File: src/rtl/serial_transmitter.sv
// Parallel-in, serial-out transmitter: shifts a WIDTH-bit word out LSB-first.
// Optional even-parity trailer bit when SERIAL_TX_PARITY_EN is defined.
module serial_transmitter #(
  parameter int WIDTH = 4
) (
  input  logic             clock,
  input  logic             reset,
  input  logic             load,
  input  logic [WIDTH-1:0] D,
  output logic             out,
  output logic             ready,
  output logic             busy,
  output logic             done
);

`ifdef SERIAL_TX_PARITY_EN
  localparam int N = WIDTH + 1;
`else
  localparam int N = WIDTH;
`endif
  localparam int CW = $clog2(N);
  localparam logic [CW-1:0] LAST = CW'(N - 1);

  typedef enum logic {IDLE, SHIFT} state_e;

  state_e          state_q, state_d;
  logic [CW-1:0]   cnt_q, cnt_d;
  logic [N-1:0]    sh_q, sh_d;
  logic [N-1:0]    frame;

`ifdef SERIAL_TX_PARITY_EN
  assign frame = {^D, D};
`else
  assign frame = D;
`endif

  // Shift register is cleared whenever idle, so its LSB doubles as the output.
  assign out   = sh_q[0];
  assign busy  = (state_q == SHIFT);
  assign done  = (state_q == SHIFT) && (cnt_q == LAST);
  assign ready = (state_q == IDLE) || done;

  always_ff @(posedge clock or posedge reset) begin
    if (reset) begin
      state_q <= IDLE;
      cnt_q   <= '0;
      sh_q    <= '0;
    end else begin
      state_q <= state_d;
      cnt_q   <= cnt_d;
      sh_q    <= sh_d;
    end
  end

  always_comb begin
    state_d = state_q;
    cnt_d   = cnt_q;
    sh_d    = sh_q;
    case (state_q)
      IDLE: begin
        if (load) begin
          state_d = SHIFT;
          cnt_d   = '0;
          sh_d    = frame;
        end
      end
      SHIFT: begin
        if (done) begin
          cnt_d = '0;
          if (load) begin
            sh_d = frame;
          end else begin
            state_d = IDLE;
            sh_d    = '0;
          end
        end else begin
          sh_d  = {1'b0, sh_q[N-1:1]};
          cnt_d = cnt_q + CW'(1);
        end
      end
      default: begin
        state_d = IDLE;
        cnt_d   = '0;
        sh_d    = '0;
      end
    endcase
  end

endmodule

File: config.mk
export PLATFORM = ihp-sg13g2
export DESIGN_NAME = serial_transmitter
export DESIGN_NICKNAME = d
export VERILOG_FILES = /design/src/rtl/serial_transmitter.sv
export SDC_FILE = /design/constraint.sdc
export NUM_CORES = 1
export LEC_CHECK = 0
export ABC_AREA = 1
export ABC_CLOCK_PERIOD_IN_PS = 900
export BUFFER_PORTS_ARGS = -buffer_cell sg13g2_buf_2
export CAP_MARGIN = 20
export CORE_AREA = 18 18 81 84
export CTS_CLUSTER_SIZE = 4
export DETAILED_ROUTE_END_ITERATION = 10
export DIE_AREA = 0 0 99 102
export GPL_ROUTABILITY_DRIVEN = 0
export PLACE_DENSITY = 0.43
export REMOVE_ABC_BUFFERS = 1
export SETUP_SLACK_MARGIN = 0.3
export SYNTH_ARGS = -nofsm -noshare
export SYNTH_HDL_FRONTEND = slang
export SYNTH_SLANG_ARGS = --single-unit
File: constraint.sdc
create_clock -name clock -period 0.9 [get_ports clock]
set_input_delay 0.09 -clock clock [delete_from_list [all_inputs] [get_ports clock]]
set_output_delay 0.09 -clock clock [all_outputs]
set_load 0.05 [all_outputs]
# After elaboration in Yosys (flattened, before gate mapping)
# Cells that the tools add are included.
totals:
  inputBits: 7
  ff_bits: 7
  elab_cells: 19
  output_inout_bits: 4
op_classes:
  muxes: 10
  n_reduce_logical: 2
  n_eq_ne: 2
  bitwise: 1
  add_sub_neg: 1
ops:
  columns: ["cell", "count"]
  rows:
  - ["$mux 4", 3]
  - ["$pmux 4 s2", 1]
  - ["$mux 2", 2]
  - ["$pmux 2 s2", 1]
  - ["$add 2x1->2 const B", 1]
  - ["$eq 2x2->1 const B", 1]
  - ["$mux 1", 2]
  - ["$ne 2x2->1 const B", 1]
  - ["$pmux 1 s2", 1]
  - ["$logic_and 1x1->1", 1]
  - ["$logic_or 1x1->1", 1]
  - ["$not 1->1", 1]

# Longest topological paths before layout
# Gate-level depths: netlist of the first run.
depth:
  ltp_word: 4
  mapped_depth: 6
  ltp_nobuf: 6

# Least setup slack after synthesis of the first run
# No wires, ideal clock.
synth_path:
  kind: "flip-flop to flip-flop"
  startpoint: "register state_q, in the netlist busy"
  endpoint: "register sh_q[0]"
  path_buffers: 0
  setup_slack_ns: -0.076
  path_stages_with_launch: 6
  arrival_ns: 0.859
  cell_sequence: "dfrbpq_1 nand2_2 nand2_2 nor2b_1 nor2_1 nor2b_1"
synth_via:
  elab_chain_len: 3
  elab_cells_between_ends: 5
  cone_classes: "eq/ne (1); mux (2); bitwise (1); reduce/logical (1)"
synth_lines:
  columns: ["element", "line", "text"]
  rows:
  - ["from (decl)", "26", "state_e state_q, state_d;"]
  - ["from (signal assigned)", "49", "state_q <= state_d;"]
  - ["$logic_and 1x1->1", "40", "assign done = (state_q == SHIFT) && (cnt_q == LAST);"]
  - ["$mux 4", "68", "if (done) begin"]
  - ["$pmux 4 s2", "59", "case (state_q)"]
  - ["to (signal assigned)", "47", "sh_q <= '0;"]
  - ["to (signal assigned)", "51", "sh_q <= sh_d;"]
  - ["to (decl)", "28", "logic [N-1:0] sh_q, sh_d;"]
# Parallel ways exist; a longest one is shown, timed or not.
# A chain may end at the register's enable or synchronous reset.

# Final worst setup path of the first run
layout_path:
  startpoint: "register state_q, in the netlist busy"
  endpoint: "register sh_q[2]"
# Same word-level chain as after synthesis.

==> results of run 1 <==
## kinds of logic after synthesis
group,Yosys count
compound gates,3
buf+inv,4
flops,7
simple gates,29
## flip-flops by register name, summed over array words and instances (netlist names)
register	flops
sh_q	4
busy	1
cnt_q	2
## through the flow
step	util [%]	total power, mW
4_1_cts	22.8	1.53
3_3_place_gp	18.6	1.15
2_1_floorplan	-	1.01
3_5_place_dp	18.6	1.15
6_report	23.3	1.57
5_1_grt	23.3	1.67
## cells in the final DEF, fill, tap and decap left out, drive strengths merged
cell    count
nand2b      3
nand3       4
inv         5
o21ai       1
a21oi       2
dfrbpq      7
buf        24
nor2b       7
nor2        6
nand2       9
## power groups by stage
stage / registers (mW) / logic [mW] / clock network (mW)
detailed placement: 0.665 / 0.484 / 0
CTS: 0.655 / 0.719 / 0.153
global placement: 0.663 / 0.490 / 0
floorplan: 0.712 / 0.297 / 0
global route: 0.669 / 0.832 / 0.165
finish: 0.658 / 0.761 / 0.148
## cell type report
type / count / share of cell area [%]
multi-input combinational: 32 / 30.1
inverter: 4 / 2.52
timing repair buffer: 21 / 26.6
sequential: 7 / 37.3
clock inverter: 1 / 0.583
clock buffer: 3 / 2.91
## worst paths after layout
kind	from	endpoint	slack (ps)	cells past startpoint
min reg2reg	sh_q[3]$_DFFE_PP0P_	sh_q[3]$_DFFE_PP0P_	310	2
min	D[3]	sh_q[3]$_DFFE_PP0P_	100	3
max	busy$_DFF_PP0_	sh_q[2]$_DFFE_PP0P_	150	5
min in group asynchronous	reset	busy$_DFF_PP0_	300	2
max in group asynchronous	reset	sh_q[1]$_DFFE_PP0P_	580	2
max reg2reg	busy$_DFF_PP0_	sh_q[2]$_DFFE_PP0P_	150	5
## what timing repair did
action / 4_1_cts / 5_1_grt
hold endpoints to repair: 0 / 0
setup endpoints to repair: 9 / 11
pin swaps: 1 / 0
resized for setup: 15 / 2
setup buffers: 8 / 1
## per-layer routing
layer,part of all wire [%],up-vias
Metal1,-,188
Metal2,52,165
Metal3,47,4
Metal4,0.71,0
Metal5,0,-
## worst reg2reg max path, delay by kind of cell, from the launching register on
kind | cells | stage delay (ps)
buffers and inverters | 2 | 220
AND/OR/NAND/NOR | 3 | 210
flip-flops | 1 | 210
==> summary.md, run 1 <==
| Metric | Value |
|---|---|
| Core ar. | 4010 µm² |
| Endpoints failing hold | 0 |
| Final Instance Count excl. Fillers | 68 |
| Drt first pass iters | 4 |
| I/O pins | 11 |
| Register area | 348 µm² |
| Num Clock Sinks | 7 |
| Top cells by area, synth | dfrbpq_1 (53%), nor2b_1 (9.9%), nand2_1 (6.8%) |
| Measured slew at the worst slew-check pin | 206 ps |
| Routed wl Metal3 | 658 µm |
| Metal2 wire length | 740 µm |
| Yosys cell types | 11 |
| Drt initial violations | 28 |
| Simple-gate area share of the yosys netlist | about two fifths |
| Clk Latency, worst-skew pair | roughly 160 ps |
| Total number of vias | roughly 360 |
| CP Max Fanout | 4 |
| Cell taking the most area after synthesis | dfrbpq_1 |
| Register area share after synthesis | 53.4% |
| Sum Neg Setup Slack | 0 ps |
| Metal4 routed WL | 10 µm |
| Tmin final | 748 ps |
| Final WS setup | 152 ps |
| Wire length per cell | 20.7 µm |
| Worst path cell trace | buf_2 -> nor2_2 -> buf_2 -> nand2b_1 -> nor2b_1 |
| Flop pwr share | 42.0% |
| Global route hottest layer | Metal2 |
| Max-fanout violation count | 0 |
| Die area | 10100 µm² |
| Mux cell area share after synthesis | 0% |
| CTS Buffer Depth | 2 |
| CP max stage delay | 210 ps |
| Setup WS pre-CTS | ~170 ps |
| Worst Path Buf+Inv | 2 |
| Fillers | slightly below 300 |
| Grt ovf | 0 |
| Run status | completed |
| H-tree lvl count | 1 |
| Dpl cell area | 748 µm² |
| Largest family of logic cells by synthesized area | simple AND/OR/NAND/NOR gates |
| Avg Cell Area, Syn | 14.9 µm² |
| Synth Register Bits | 7 |
| Final Max Tran Viols | 0 |
| RSZ-0062 raised after global routing | true |
| Final Cycle Share | around 83% |
| HPWL after DPL | roughly 1000 µm |
| Vias in the first global route | 353 |
| Port bufs | 10 |
| CTS root buffer | buf_2 |
| Antenna Violating Nets Remaining | 0 |
| Worst path required time | 950 ps |
| Top cell type's share of synthesized area | 53.4% |
| CP Launch Type | flop |
| HP Class | in2reg |
| P_int | between 1 and 1.5 mW |
| WHS | 104 ps |
| XOR/XNOR Fraction of Synth Area | 0% |
| Crit path arrival time | 790 ps |
| Syn Inst Count | 43 |
| Initial antenna violation count | 0 |
| CP delay by family, top | buffers and inverters |
| Vias/cell | 5.25 |
| DRC errors left | 0 |
| Metal4 Use GR | 0% |
| Layout Skew | 3.75 ps |
| CP max stage cell | dfrbpq_2 |
| Crit. End Element | flop |
| Switching power | 511 µW |
| # rows | 17 |
| Synth Warn # | 1 |
| Post-Syn Area | about 640 µm² |
| Share of layout cells above drive strength 1 | 36.8% |
| Nets@finish | 76 |
| FMAX | 1340 MHz |
| Max_slew headroom | 91.8% |
| Switching share of power | 32.6% |
| Peak supply drop | around 5200 µV |
| CTS buffer count | 3 |
| Commonest cells in the synthesized netlist | dfrbpq_1 (7), nor2b_1 (7), nand2_1 (6) |
| Post-synth top flop | dfrbpq_1 |
| Area Overhead vs Synth | 45.5% |
| Finished Cell Area | 934 µm² |
| Static Leak | 196 nW |
| TritonCTS clock tree | done |
| Metal2 Use GR | 5.31% |
| Hold_buf cts | 0 |
| Largest net degree at the start of global routing | 8 |
| Starting Density | roughly 16% |
| Clock transition at path regs | roughly 50 ps |
| Total track usage | 2.20% |
| Die height | a little over 100 µm |
| Post-synthesis compound-gate area fraction | 4.24% |
| Comb power frac | 48.6% |
| Most frequent CP cell | buf_2 |
| # setup viols final | 0 |
| Tap cell count | 0 |
| Area of the multi-input gates | roughly 280 µm² |
| Power density over cell area | between 1500 and 2000 nW/µm² |
| # placed instances | 55 |
| Die Wd | slightly below 100 µm |
| Metal3 Use GR | 3.64% |
| Routed wire length | ~1400 µm |
| Global-route wire length before repair | 2230 µm |
| Max cap viols | 0 |
| Critical path class | reg2reg |
| Clock power frac | 9.4% |
| Antenna Cells | 0 |
Power figures use the tool's default switching activity.
==> inputs of run 2 (changes only) <==
--- a/config.mk
+++ b/config.mk
@@ -6,7 +6,7 @@
 export NUM_CORES = 1
 export LEC_CHECK = 0
 export ABC_AREA = 1
-export ABC_CLOCK_PERIOD_IN_PS = 900
+export ABC_CLOCK_PERIOD_IN_PS = 800
 export BUFFER_PORTS_ARGS = -buffer_cell sg13g2_buf_2
 export CAP_MARGIN = 20
 export CORE_AREA = 18 18 81 84
==> constraint.sdc (replaced) <==
create_clock -name clock -period 0.8 [get_ports clock]
set_input_delay 0.08 -clock clock [delete_from_list [all_inputs] [get_ports clock]]
set_output_delay 0.08 -clock clock [all_outputs]
set_load 0.05 [all_outputs]
==> run 2 against run 1 <==
Largest power group unchanged. Highest routed layer is now Metal3. Clock power is 7% higher. Largest cell class unchanged. First-iteration DRC count is 29% higher. Clock-buffer cell count stayed put. Sequential power is 14% higher. Final area is 3.7% higher. Combinational power is 19% higher. Worst setup slack worse by 88 ps. Non-clock buffer count is 1 higher. Global-route usage is 0.063 points lower.
==> summary.md, run 2 (synthesis results as in run 1) <==
| Metric | Value |
|---|---|
| Area Overhead vs Synth | 50.8% (was 45.5%) |
| # setup viols final | 0 (unchanged) |
| Largest register FFs | 4 (unchanged) |
| CP startpoint | cnt_q[0]$_DFFE_PP0P_ (was busy$_DFF_PP0_) |
| Total track usage | 2.14% (was 2.20%) |
| CTS buffer count | 3 (unchanged) |
| Tmin final | roughly 740 ps |
| Dpl cell area | 748 µm² (unchanged) |
| HP Start | D[3] (unchanged) |
| CTS Buffer Depth | 2 (unchanged) |
| Vias/cell | 4.74 (was 5.25) |
| H-tree lvl count | 1 (unchanged) |
| Wire length per cell | 19.9 µm (was 20.7 µm) |
| Starting Density | 16.0% (unchanged) |
| Routed wire length | 1370 µm (was 1410 µm) |
| Final Cycle Share | 92.0% |
| Util after Layout | 24.2% (was 23.3%) |
| Drt first pass iters | 4 (unchanged) |
| Register area | 348 µm² (unchanged) |
| TritonCTS clock tree | done (unchanged) |
| Max cap viols | 0 (unchanged) |
| CTS root buffer | buf_2 (unchanged) |
| Fillers | 290 (was 291) |
| Clock transition at path regs | 50 ps (about the same) |
| Die area | 10100 µm² (unchanged) |
| Die Wd | 99 µm (unchanged) |
| Drt initial violations | 36 (was 28) |
| # rows | 17 (unchanged) |
| Area of the multi-input gates | 298 µm² (was 281 µm²) |
| Static Leak | 195 nW (was 196 nW) |
| CP Launch Type | flop (unchanged) |
| Share of layout cells above drive strength 1 | 46.4% (was 36.8%) |
| Measured slew at the worst slew-check pin | 201 ps (was 206 ps) |
| Num Clock Sinks | 7 (unchanged) |
| FMAX | 1360 MHz |
| Core ar. | 4010 µm² (unchanged) |
| Peak supply drop | 9640 µV (was 5170 µV) |
| Clk Latency, worst-skew pair | 150 ps (was 160 ps) |
| Global-route wire length before repair | 2170 µm (was 2230 µm) |
| Top reg by flops | sh_q (unchanged) |
| HPWL after DPL | 972 µm (was 991 µm) |
| Reg-to-reg startpoint | cnt_q[0]$_DFFE_PP0P_ (was busy$_DFF_PP0_) |
| Antenna Cells | 0 (unchanged) |
| Max_slew headroom | 92.0% (was 91.8%) |
| CP Max Fanout | 4 (unchanged) |
| Crit path arrival time | 660 ps (was 790 ps) |
| Critical path class | reg2out (was reg2reg) |
| DRC errors left | 0 (unchanged) |
| Final Instance Count excl. Fillers | 69 (was 68) |
| Most frequent cells in the layout | buf_2 (13), buf_1 (6) (was buf_2 (11), buf_1 (8), nand2_1 (6), nor2b_1 (6)) |
| Grt ovf | 0 (unchanged) |
| Port bufs | 10 (unchanged) |
| Hold_buf cts | 0 (unchanged) |
| Largest net degree at the start of global routing | 8 (unchanged) |
| Commonest non-fill, non-tap cell in the layout | buf_2 (unchanged) |
| Die height | 102 µm (unchanged) |
| Total number of vias | 327 (was 357) |
| Crit. End Element | primary output (was flop) |
| Tap cell count | 0 (unchanged) |
| # placed instances | 55 (unchanged) |
| Endpoints failing hold | 0 (unchanged) |
| Worst path required time | 720 ps (was 950 ps) |
| Final Max Tran Viols | 0 (unchanged) |
| Max-fanout violation count | 0 (unchanged) |
| Pwr Total | 1.82 mW (was 1.57 mW) |
| Power density over cell area | 1880 nW/µm² (was 1680 nW/µm²) |
| HP Class | in2reg (unchanged) |
| Finished Cell Area | 969 µm² (was 934 µm²) |
| I/O pins | 11 (unchanged) |
| Antenna Violating Nets Remaining | 0 (unchanged) |
| Vias in the first global route | 367 (was 353) |
| Run status | completed (unchanged) |
| Nets@finish | 77 (was 76) |
| RSZ-0062 raised after global routing | true (unchanged) |
| Initial antenna violation count | 0 (unchanged) |
| Layout Skew | 1.61 ps (was 3.75 ps) |
[run 2: critical path, stage by stage, from the launching register on]
cell	delay (ps)
dfrbpq_2	200
nand2_2	70
nand2_2	60
buf_4	100
buf_8	80
[run 2: power by group]
| group | total, mW | internal (mW) | switching [mW] |
|---|---|---|---|
| sequential | 0.751 | 0.683 | 0.0677 |
| combinational | 0.907 | 0.470 | 0.437 |
| clock | 0.159 | 0.0777 | 0.0810 |
[run 2: per-layer routing]
layer,wire (µm),share of wire [%],GRT usage (%),up-vias
Metal5,0,0,0,-
Metal2,804,59,5.03,137
Metal3,567,41,3.64,0
Metal1,-,-,-,190
Metal4,0,0,0,0
[run 2: final cells by class]
class	count	share of cell area [%]
clock inverters	1	0.562
flip-flops and latches	7	36.0
clock buffers	3	2.81
repair buffers	22	27.5
multi-input cells	32	30.7
inverters	4	2.43
[run 2: path summary, 6_finish.rpt]
path,endpoint,slack [ps],cells past startpoint
setup / recovery,ready,60,4
hold / removal,sh_q[3]$_DFFE_PP0P_,110,3
max in group asynchronous,sh_q[0]$_DFFE_PP0P_,480,2
hold reg to reg,sh_q[3]$_DFFE_PP0P_,310,2
setup reg to reg,sh_q[3]$_DFFE_PP0P_,70,6
min in group asynchronous,busy$_DFF_PP0_,290,2
[run 2: stage by stage]
step | hold slack, ps | TNS (ps) | setup slack, ps
6_report | 112 | 0 | 63.8
5_1_grt | 119 | -7.55 | -7.55
4_1_cts | 115 | 0 | 86.8
3_3_place_gp | 280 | 0 | 50.9
3_5_place_dp | 269 | 0 | 52.7
2_1_floorplan | 183 | -888 | -176
[run 2: timing repair]
item / CTS / global route
setup buffers: 6 / 4
pin swaps: 3 / 5
setup endpoints to repair: 11 / 11
resized for setup: 13 / 10
==> inputs of run 3 (changes only) <==
--- a/config.mk
+++ b/config.mk
@@ -7,14 +7,14 @@
 export LEC_CHECK = 0
 export ABC_AREA = 1
 export ABC_CLOCK_PERIOD_IN_PS = 800
-export BUFFER_PORTS_ARGS = -buffer_cell sg13g2_buf_2
 export CAP_MARGIN = 20
 export CORE_AREA = 18 18 81 84
 export CTS_CLUSTER_SIZE = 4
 export DETAILED_ROUTE_END_ITERATION = 10
 export DIE_AREA = 0 0 99 102
+export DONT_BUFFER_PORTS = 1
 export GPL_ROUTABILITY_DRIVEN = 0
-export PLACE_DENSITY = 0.43
+export PLACE_DENSITY = 0.4
 export REMOVE_ABC_BUFFERS = 1
 export SETUP_SLACK_MARGIN = 0.3
 export SYNTH_ARGS = -nofsm -noshare
==> run 3 against run 2 <==
Sequential power is 1% lower. Die area stayed put. Sequential share of layout area is 1.7 points higher. Highest routed layer is now Metal4. Clock skew hardly changed. Critical endpoint is now sh_q[2]$_DFFE_PP0P_. Register-to-register slack worse by 20 ps. Core utilization is 1.0 points lower. Largest cell class unchanged. First-iteration DRC count is 61% lower. Final area is 4.1% lower. Final cell count is 5.8% lower. Total power is 1.1% lower.
==> summary.md, run 3 (synthesis results as in run 1) <==
| Metric | Value |
|---|---|
| Run status | completed (unchanged) |
| Die Wd | 99 µm (unchanged) |
| CP max stage cell | dfrbpq_2 (unchanged) |
| CP max stage delay | 210 ps (was 200 ps) |
| Tap cell count | 0 (unchanged) |
| Wire length per cell | 21.0 µm (was 19.9 µm) |
| Total track usage | 2.21% (was 2.14%) |
| Hold_buf cts | 0 (unchanged) |
| CTS root buffer | buf_2 (unchanged) |
| Commonest non-fill, non-tap cell in the layout | buf_1 (was buf_2) |
| H-tree lvl count | 1 (unchanged) |
| WHS | 28.8 ps (was 112 ps) |
| Initial antenna violation count | 0 (unchanged) |
| Final WS setup | 52.9 ps (was 63.8 ps) |
| Antenna Violating Nets Remaining | 0 (unchanged) |
| Total number of vias | 333 (was 327) |
| RSZ-0062 raised after global routing | true (unchanged) |
| Peak supply drop | 4730 µV (was 9640 µV) |
| Static Leak | 196 nW (was 195 nW) |
| CP Max Fanout | 4 (unchanged) |
| Area Overhead vs Synth | 44.6% (was 50.8%) |
| # rows | 17 (unchanged) |
| Num Clock Sinks | 7 (unchanged) |
| Core ar. | 4010 µm² (unchanged) |
| CP Launch Type | flop (unchanged) |
| Tmin final | 747 ps (was 736 ps) |
| Crit path arrival time | 790 ps (was 660 ps) |
| Global-route wire length before repair | 2230 µm (was 2170 µm) |
| Worst path required time | 850 ps (was 720 ps) |
| Dpl cell area | 702 µm² (was 748 µm²) |
| I/O pins | 11 (unchanged) |
| CTS buffer count | 3 (unchanged) |
| Max-fanout violation count | 0 (unchanged) |
| Drt initial violations | 14 (was 36) |
| Die height | 102 µm (unchanged) |
| Final Cycle Share | 93.4% (was 92.0%) |
| Final Instance Count excl. Fillers | 65 (was 69) |
| Pwr Total | 1.80 mW (was 1.82 mW) |
| Share of layout cells above drive strength 1 | 33.8% (was 46.4%) |
| Starting Density | 16.0% (unchanged) |
| Finished Cell Area | 929 µm² (was 969 µm²) |
| Antenna Cells | 0 (unchanged) |
| Routed wire length | 1360 µm (was 1370 µm) |
| Power density over cell area | 1930 nW/µm² (was 1880 nW/µm²) |
| Top reg by flops | sh_q (unchanged) |
| Clk Latency, worst-skew pair | 150 ps (about the same) |
| Nets@finish | 73 (was 77) |
| Setup WS pre-CTS | 60.6 ps (was 52.7 ps) |
| Util after Layout | 23.2% (was 24.2%) |
| Grt ovf | 0 (unchanged) |
| Critical path class | reg2reg (was reg2out) |
| Port bufs | 0 (was 10) |
| FMAX | 1340 MHz (was 1360 MHz) |
| Measured slew at the worst slew-check pin | 203 ps (was 201 ps) |
| Crit. End Element | flop (was primary output) |
| Layout Skew | 1.18 ps (was 1.61 ps) |
| HPWL after DPL | 1020 µm (was 972 µm) |
| Fillers | 293 (was 290) |
| Worst path cell trace | buf_2 -> nor2_2 -> buf_8 -> nand2b_1 -> nor2b_1 (was nand2_2 -> nand2_2 -> buf_4 -> buf_8) |
| Vias in the first global route | 352 (was 367) |
| Clock transition at path regs | 50 ps (about the same) |
| # placed instances | 49 (was 55) |
| DRC errors left | 0 (unchanged) |
| Endpoints failing hold | 0 (unchanged) |
| Vias/cell | 5.12 (was 4.74) |
| Largest register FFs | 4 (unchanged) |
| Hold depth | 2 (was 3) |
| Drt first pass iters | 2 (was 4) |
| CTS Buffer Depth | 2 (unchanged) |
| Reg2Reg Depth | 5 (was 6) |
| Most frequent cells in the layout | buf_1 (10), nand2_1 (6), nor2b_1 (6), buf_8 (6) (was buf_2 (13), buf_1 (6)) |
| Max cap viols | 0 (unchanged) |
| Sum Neg Setup Slack | 0 ps (unchanged) |
| TritonCTS clock tree | done (unchanged) |
| HP Class | in2reg (unchanged) |
| Final Max Tran Viols | 0 (unchanged) |
| Die area | 10100 µm² (unchanged) |
| # setup viols final | 0 (unchanged) |
| Max_slew headroom | 91.9% (was 92.0%) |
| Largest net degree at the start of global routing | 8 (unchanged) |
## run 3: changes by cell type in the layout (fill, tap and decap cells not counted)
cell and delta:
inv_2 -1, buf_2 -8, buf_1 +4, buf_8 +1
buf_4 -1, nand2_2 -2, nor2b_2 -1, dfrbpq_2 +1
inv_4 +1, nand2_1 +2, nor2b_1 +1, dfrbpq_1 -1
## run 3: what timing repair did
action | CTS | global route
setup buffers | 9 | 3
pin swaps | 3 | 4
cloned | 0 | 0
resized for setup | 17 | 4
endpoints found under the setup margin | 11 | 11
## run 3: where the power goes
group          switching [mW]  internal, mW  total (mW)
Combinational           0.435         0.454       0.889
Clock                  0.0864        0.0779       0.164
Sequential             0.0564         0.687       0.743
## run 3: worst max-delay path, delay by kind of cell (launching register included)
kind,cells,cell delay (ps)
AND/OR/NAND/NOR,3,240
buffers and inverters,2,200
flip-flops,1,210
## run 3: area by class of cell
cell class              instances  area (µm²)  area share (%)
flip-flops and latches          7         350            37.7
multi-input cells              32         287            30.9
repair buffers                 18         232            25.0
clock buffers                   3        27.2            2.93
inverters                       4        27.2            2.93
clock inverters                 1        5.44           0.586
## run 3: per-layer routing
layer / global-route usage (%) / vias up / routed length, µm
Metal1: - / 182 / -
Metal2: 5.74 / 142 / 745
Metal3: 3.34 / 9 / 564
Metal5: 0 / - / 0
Metal4: 0 / 0 / 54
## run 3: worst paths after layout
check / startpoint / endpoint / slack [ps]
min: load / sh_q[3]$_DFFE_PP0P_ / 30
max reg2reg: busy$_DFF_PP0_ / sh_q[2]$_DFFE_PP0P_ / 50
min in group asynchronous: reset / sh_q[0]$_DFFE_PP0P_ / 220
max: busy$_DFF_PP0_ / sh_q[2]$_DFFE_PP0P_ / 50
min reg2reg: sh_q[3]$_DFFE_PP0P_ / sh_q[3]$_DFFE_PP0P_ / 310
max in group asynchronous: reset / sh_q[3]$_DFFE_PP0P_ / 550
